==> config.mk <==
export PLATFORM = ihp-sg13g2
export DESIGN_NAME = prio_encoder_latched
export DESIGN_NICKNAME = d
export VERILOG_FILES = /design/src/rtl/prio_encoder_latched.sv
export SDC_FILE = /design/constraint.sdc
export NUM_CORES = 1
export LEC_CHECK = 0
export BUFFER_PORTS_ARGS = -buffer_cell sg13g2_buf_4
export CAP_MARGIN = 20
export CORE_AREA = 24 24 87 90
export DETAILED_ROUTE_END_ITERATION = 7
export DIE_AREA = 0 0 111 114
export PLACE_DENSITY = 0.54
export SLEW_MARGIN = 10
export SYNTH_ARGS = -nofsm -noshare
export SYNTH_HDL_FRONTEND = slang
export SYNTH_SLANG_ARGS = --single-unit
==> constraint.sdc <==
create_clock -name clk -period 1 [get_ports clk]
set_input_delay 0.05 -clock clk [delete_from_list [all_inputs] [get_ports clk]]
set_output_delay 0.05 -clock clk [all_outputs]
set_load 0.01 [all_outputs]
==> src/rtl/prio_encoder_latched.sv <==
// rtl/prio_encoder_latched.sv - registered priority encoder with pending latch and valid/ack handshake
// Optional rotating priority is compiled in with ROTATE_PRIO_EN; the default build is fixed priority.

module prio_encoder_latched #(
  parameter int N = 8,
  localparam int W = (N > 1) ? $clog2(N) : 1
) (
  input  logic         clk,
  input  logic         rst_n,
  input  logic [N-1:0] req,
  input  logic         ack,
  output logic [W-1:0] code,
  output logic         valid,
  output logic [N-1:0] pend
);

  typedef enum logic {
    IDLE    = 1'b0,
    PRESENT = 1'b1
  } state_t;

  state_t       state;
  state_t       state_next;
  logic [W-1:0] code_next;
  logic [W-1:0] sel;
  logic         accept;
  logic [N-1:0] clr_mask;
  logic [N-1:0] pend_next;

`ifdef ROTATE_PRIO_EN
  logic [W-1:0] ptr;
  logic [W-1:0] ptr_next;

  // Search downward from ptr, wrapping from 0 back to N-1; first set bit wins.
  always_comb begin : sel_rotate
    int   idx;
    logic found;
    sel   = '0;
    found = 1'b0;
    idx   = 0;
    for (int k = 0; k < N; k++) begin
      idx = int'(ptr) - k;
      if (idx < 0) begin
        idx = idx + N;
      end
      if (!found && pend[W'(idx)]) begin
        sel   = W'(idx);
        found = 1'b1;
      end
    end
  end
`else
  // Ascending scan so the highest set index is the last one written.
  always_comb begin : sel_fixed
    sel = '0;
    for (int i = 0; i < N; i++) begin
      if (pend[W'(i)]) begin
        sel = W'(i);
      end
    end
  end
`endif

  assign accept    = (state == PRESENT) && ack;
  assign clr_mask  = accept ? (N'(1) << code) : '0;
  // The OR with req comes last so a same-cycle set beats the clear.
  assign pend_next = (pend & ~clr_mask) | req;

  always_comb begin
    state_next = state;
    code_next  = code;
    valid      = 1'b0;
`ifdef ROTATE_PRIO_EN
    ptr_next   = ptr;
`endif
    case (state)
      IDLE: begin
        if (pend != '0) begin
          code_next  = sel;
          state_next = PRESENT;
        end
      end
      PRESENT: begin
        valid = 1'b1;
        if (ack) begin
          state_next = IDLE;
`ifdef ROTATE_PRIO_EN
          ptr_next   = (code == '0) ? W'(N - 1) : code - W'(1);
`endif
        end
      end
      default: begin
        state_next = IDLE;
      end
    endcase
  end

  always_ff @(posedge clk) begin
    if (!rst_n) begin
      state <= IDLE;
      pend  <= '0;
      code  <= '0;
`ifdef ROTATE_PRIO_EN
      ptr   <= W'(N - 1);
`endif
    end else begin
      state <= state_next;
      pend  <= pend_next;
      code  <= code_next;
`ifdef ROTATE_PRIO_EN
      ptr   <= ptr_next;
`endif
    end
  end

endmodule

==> metrics.txt <==
# TYPE chip_impl_metric gauge
chip_impl_info{name="status",value="finished clean"} 1
chip_impl_metric{name="synth_to_layout_area_growth",unit="%"} 43.70
chip_impl_metric{name="post-cts-setup-buffer-count",unit=""} 0
chip_impl_metric{name="post-route-drc-count",unit=""} 0
chip_impl_metric{name="flop_and_latch_count_out_of_synthesis",unit=""} 11
chip_impl_metric{name="min_period",unit="ns"} 0.7974
chip_impl_metric{name="boundaryPins",unit=""} 23
chip_impl_metric{name="report.final.slew_viol_count",unit=""} 0
chip_impl_info{name="cts_tree",value="built"} 1
chip_impl_metric{name="fraction_of_final_layout_cells_sized_beyond_drive_strength_1",unit="%"} 31.03
chip_impl_metric{name="globalRoute.totalOverflow",unit=""} 0
chip_impl_metric{name="grt_use_total",unit="%"} 2.514
chip_impl_metric{name="num_rows",unit=""} 16
chip_impl_metric{name="report.final.hold_viol_count",unit=""} 0
chip_impl_metric{name="grt_antenna_before_repair",unit=""} 0
chip_impl_info{name="commonest_cells_post_synth",value="dfrbpq_1 (11), inv_1 (10), o21ai_1 (9), a21oi_1 (6)"} 1
chip_impl_info{name="synthMostInstantiatedCell",value="dfrbpq_1"} 1
chip_impl_info{name="synth.largest_area_cell",value="dfrbpq_1"} 1
chip_impl_metric{name="total_wire_length",unit="µm"} 2029
chip_impl_metric{name="synth_compound_area_share",unit="%"} 16.34
chip_impl_metric{name="drv_fanout",unit=""} 0
chip_impl_info{name="root_buffer",value="buf_2"} 1
chip_impl_metric{name="worst-endpoint-arrival",unit="ns"} 0.85
chip_impl_metric{name="setup_tns_final",unit="ns"} 0
chip_impl_metric{name="clock_latency",unit="ns"} 0.16
chip_impl_metric{name="timing.critical_path.fanout_max",unit=""} 5
chip_impl_metric{name="die-width",unit="µm"} 111
chip_impl_metric{name="cts_made_buffers",unit=""} 3
chip_impl_metric{name="fp.dieArea",unit="µm²"} 12650
chip_impl_info{name="synth_ff_type",value="dfrbpq_1"} 1
chip_impl_metric{name="core",unit="µm²"} 3803
chip_impl_metric{name="floorplan.tapcells",unit=""} 0
chip_impl_metric{name="layout.nets",unit=""} 99
chip_impl_metric{name="initial_utilization",unit="%"} 24.24
chip_impl_metric{name="layout_worst_path_cycle_share",unit="%"} 79.74
chip_impl_metric{name="vias_in_the_first_global_route",unit=""} 475
chip_impl_metric{name="max_freq",unit="MHz"} 1254
chip_impl_metric{name="finalSetupViolCount",unit=""} 0
chip_impl_metric{name="yosys-mux-area-fraction",unit="%"} 1.969
chip_impl_metric{name="place_hpwl",unit="µm"} 1722
chip_impl_metric{name="fin_hold_ws",unit="ns"} 0.03886
chip_impl_metric{name="wl_metal2",unit="µm"} 968
chip_impl_metric{name="via_per_inst",unit=""} 5.011
chip_impl_metric{name="cts_hold_buf",unit=""} 0
chip_impl_metric{name="drtIter0Drc",unit=""} 17
chip_impl_info{name="largest_family_of_logic_cells_by_synthesized_area",value="compound AO/OA/AOI/OAI gates"} 1
chip_impl_metric{name="vdd_ir_drop_max",unit="mV"} 3.327
chip_impl_metric{name="grt_first_pass_wirelength",unit="µm"} 3232
chip_impl_metric{name="port_buffer_cells",unit=""} 21
chip_impl_info{name="critPathCaptureType",value="register"} 1
chip_impl_metric{name="postSynthCellCount",unit=""} 53
chip_impl_metric{name="clock-skew-final",unit="ns"} 0.0007146
chip_impl_info{name="grt_setup_unrepaired",value="false"} 1
chip_impl_metric{name="ys_warn_count",unit=""} 1
chip_impl_metric{name="clkTransAtPathRegs",unit="ns"} 0.06
chip_impl_metric{name="required_time_of_the_critical_path",unit="ns"} 1.05
chip_impl_metric{name="clock_tree.buffer_depth",unit=""} 2
chip_impl_metric{name="synth_simple_gate_area_share",unit="%"} 14.96
chip_impl_info{name="hold_path_startpoint",value="req[3]"} 1
chip_impl_metric{name="synthesis.area_per_instance",unit="µm²"} 17.39
chip_impl_info{name="critical_path.startpoint",value="pend[2]"} 1
chip_impl_metric{name="wl_metal4",unit="µm"} 53
chip_impl_metric{name="maxSlewHeadroom",unit="%"} 93.73
chip_impl_metric{name="drv_cap",unit=""} 0
chip_impl_metric{name="antennaDiodeCount",unit=""} 0
chip_impl_info{name="worst-setup-path-type",value="register to register"} 1
chip_impl_metric{name="die_h",unit="µm"} 114
chip_impl_metric{name="dr_wl_metal3",unit="µm"} 1007
chip_impl_metric{name="syn_area",unit="µm²"} 921.7
chip_impl_metric{name="cts_htree_levels",unit=""} 1
chip_impl_metric{name="total_leakage_power",unit="nW"} 158.0
chip_impl_metric{name="average_wire_length_per_cell_after_detail_routing",unit="µm"} 23.32
chip_impl_metric{name="post_cts.resized_instances",unit=""} 0
chip_impl_metric{name="pwr_density_cell",unit="nW/µm²"} 693.5
chip_impl_metric{name="grt_max_degree",unit=""} 9
chip_impl_metric{name="gp_congestion",unit=""} 0.5113
chip_impl_info{name="setup_crit_start_kind",value="register"} 1
chip_impl_metric{name="synthDominantCellAreaShare",unit="%"} 58.46
chip_impl_metric{name="timing_worst_slew_pin_value",unit="ns"} 0.1573
chip_impl_metric{name="tritoncts_num_sinks",unit=""} 11
chip_impl_metric{name="vias",unit=""} 436
chip_impl_metric{name="ant_nets",unit=""} 0
chip_impl_metric{name="synth_seq_area_share",unit="%"} 58.46
chip_impl_info{name="synth.top_cells.by_area",value="dfrbpq_1 (58%), o21ai_1 (8.9%), inv_1 (5.9%)"} 1
chip_impl_metric{name="drtPass1Iterations",unit=""} 4
chip_impl_metric{name="totalPowerFinal",unit="µW"} 918.6
chip_impl_info{name="holdCritPathClass",value="input port to register"} 1
chip_impl_metric{name="synth_xor_area_share",unit="%"} 0
chip_impl_metric{name="netlist-cell-type-count",unit=""} 18
chip_impl_info{name="crit-reg2reg-launch",value="pend[2]"} 1
## stage by stage
stage / setup slack [ns] / area, µm² / cells / util, %
6_report: 0.2026 / 1325 / 87 / 34.83
5_1_grt: 0.1517 / 1325 / 87 / 34.83
4_1_cts: 0.2032 / 1325 / 87 / 34.83
3_5_place_dp: 0.2274 / 1292 / 83 / 33.97
3_3_place_gp: 0.2256 / 1292 / 83 / 33.97
2_1_floorplan: 0.2690 / 994.3 / 63 / -
## cells in the final DEF (no fill, tap or decap), drive strengths merged
master	netlist	layout
buf	1	24
inv	10	11
dfrbpq	11	11
tiehi	1	11
o21ai	9	9
a21oi	7	7
nor4	2	2
nand3b	2	2
nor2	2	2
and2	1	1
nand3	1	1
nand2b	1	1
mux2	1	1
nand2	1	1
nor2b	1	1
nand4	1	1
tielo	1	1
## where the power goes
part	switching (mW)	internal [mW]	total (mW)
logic	0.0467	0.0676	0.114
clock network	0.0925	0.0630	0.156
registers	0.0259	0.623	0.649
## logic make-up after synthesis
group	after synthesis
multiplexers	1
other	2
buffers and inverters	11
flip-flops	11
AO/OA/AOI/OAI	16
AND/OR/NAND/NOR	12
## worst max-delay path, cell delays in order, from the launching register on
cell      delay, ns
dfrbpq_1       0.24
nor4_2         0.19
a21oi_2        0.11
mux2_1         0.14
## cell type report
| cell class | instances | area (µm²) |
|---|---|---|
| inverter | 10 | 54.43 |
| clock buffer | 3 | 27.22 |
| sequential | 11 | 538.9 |
| fill | 266 | 2478 |
| tie | 12 | 87.09 |
| multi-input combinational | 29 | 306.6 |
| clock inverter | 1 | 5.443 |
| timing repair buffer | 21 | 304.8 |
## state kept, by name, indices dropped and copies added, names as in the netlist
signal	cells
pend	8
state	1
code	2
## final timing paths
path	cells after the start	to	slack, ns
hold reg to reg	2	code[1]	0.36
setup reg to reg	3	code[0]	0.20
setup / recovery	3	code[0]	0.20
hold / removal	3	pend[3]	0.04
## metal layers
metal	track usage (%)	vias up	share of wire, %
Metal3	4.319	7	50
Metal5	0	-	0
Metal4	0	0	2.6
Metal1	-	240	-
Metal2	5.939	189	48
No activity file was read; power rests on OpenSTA's default activity.
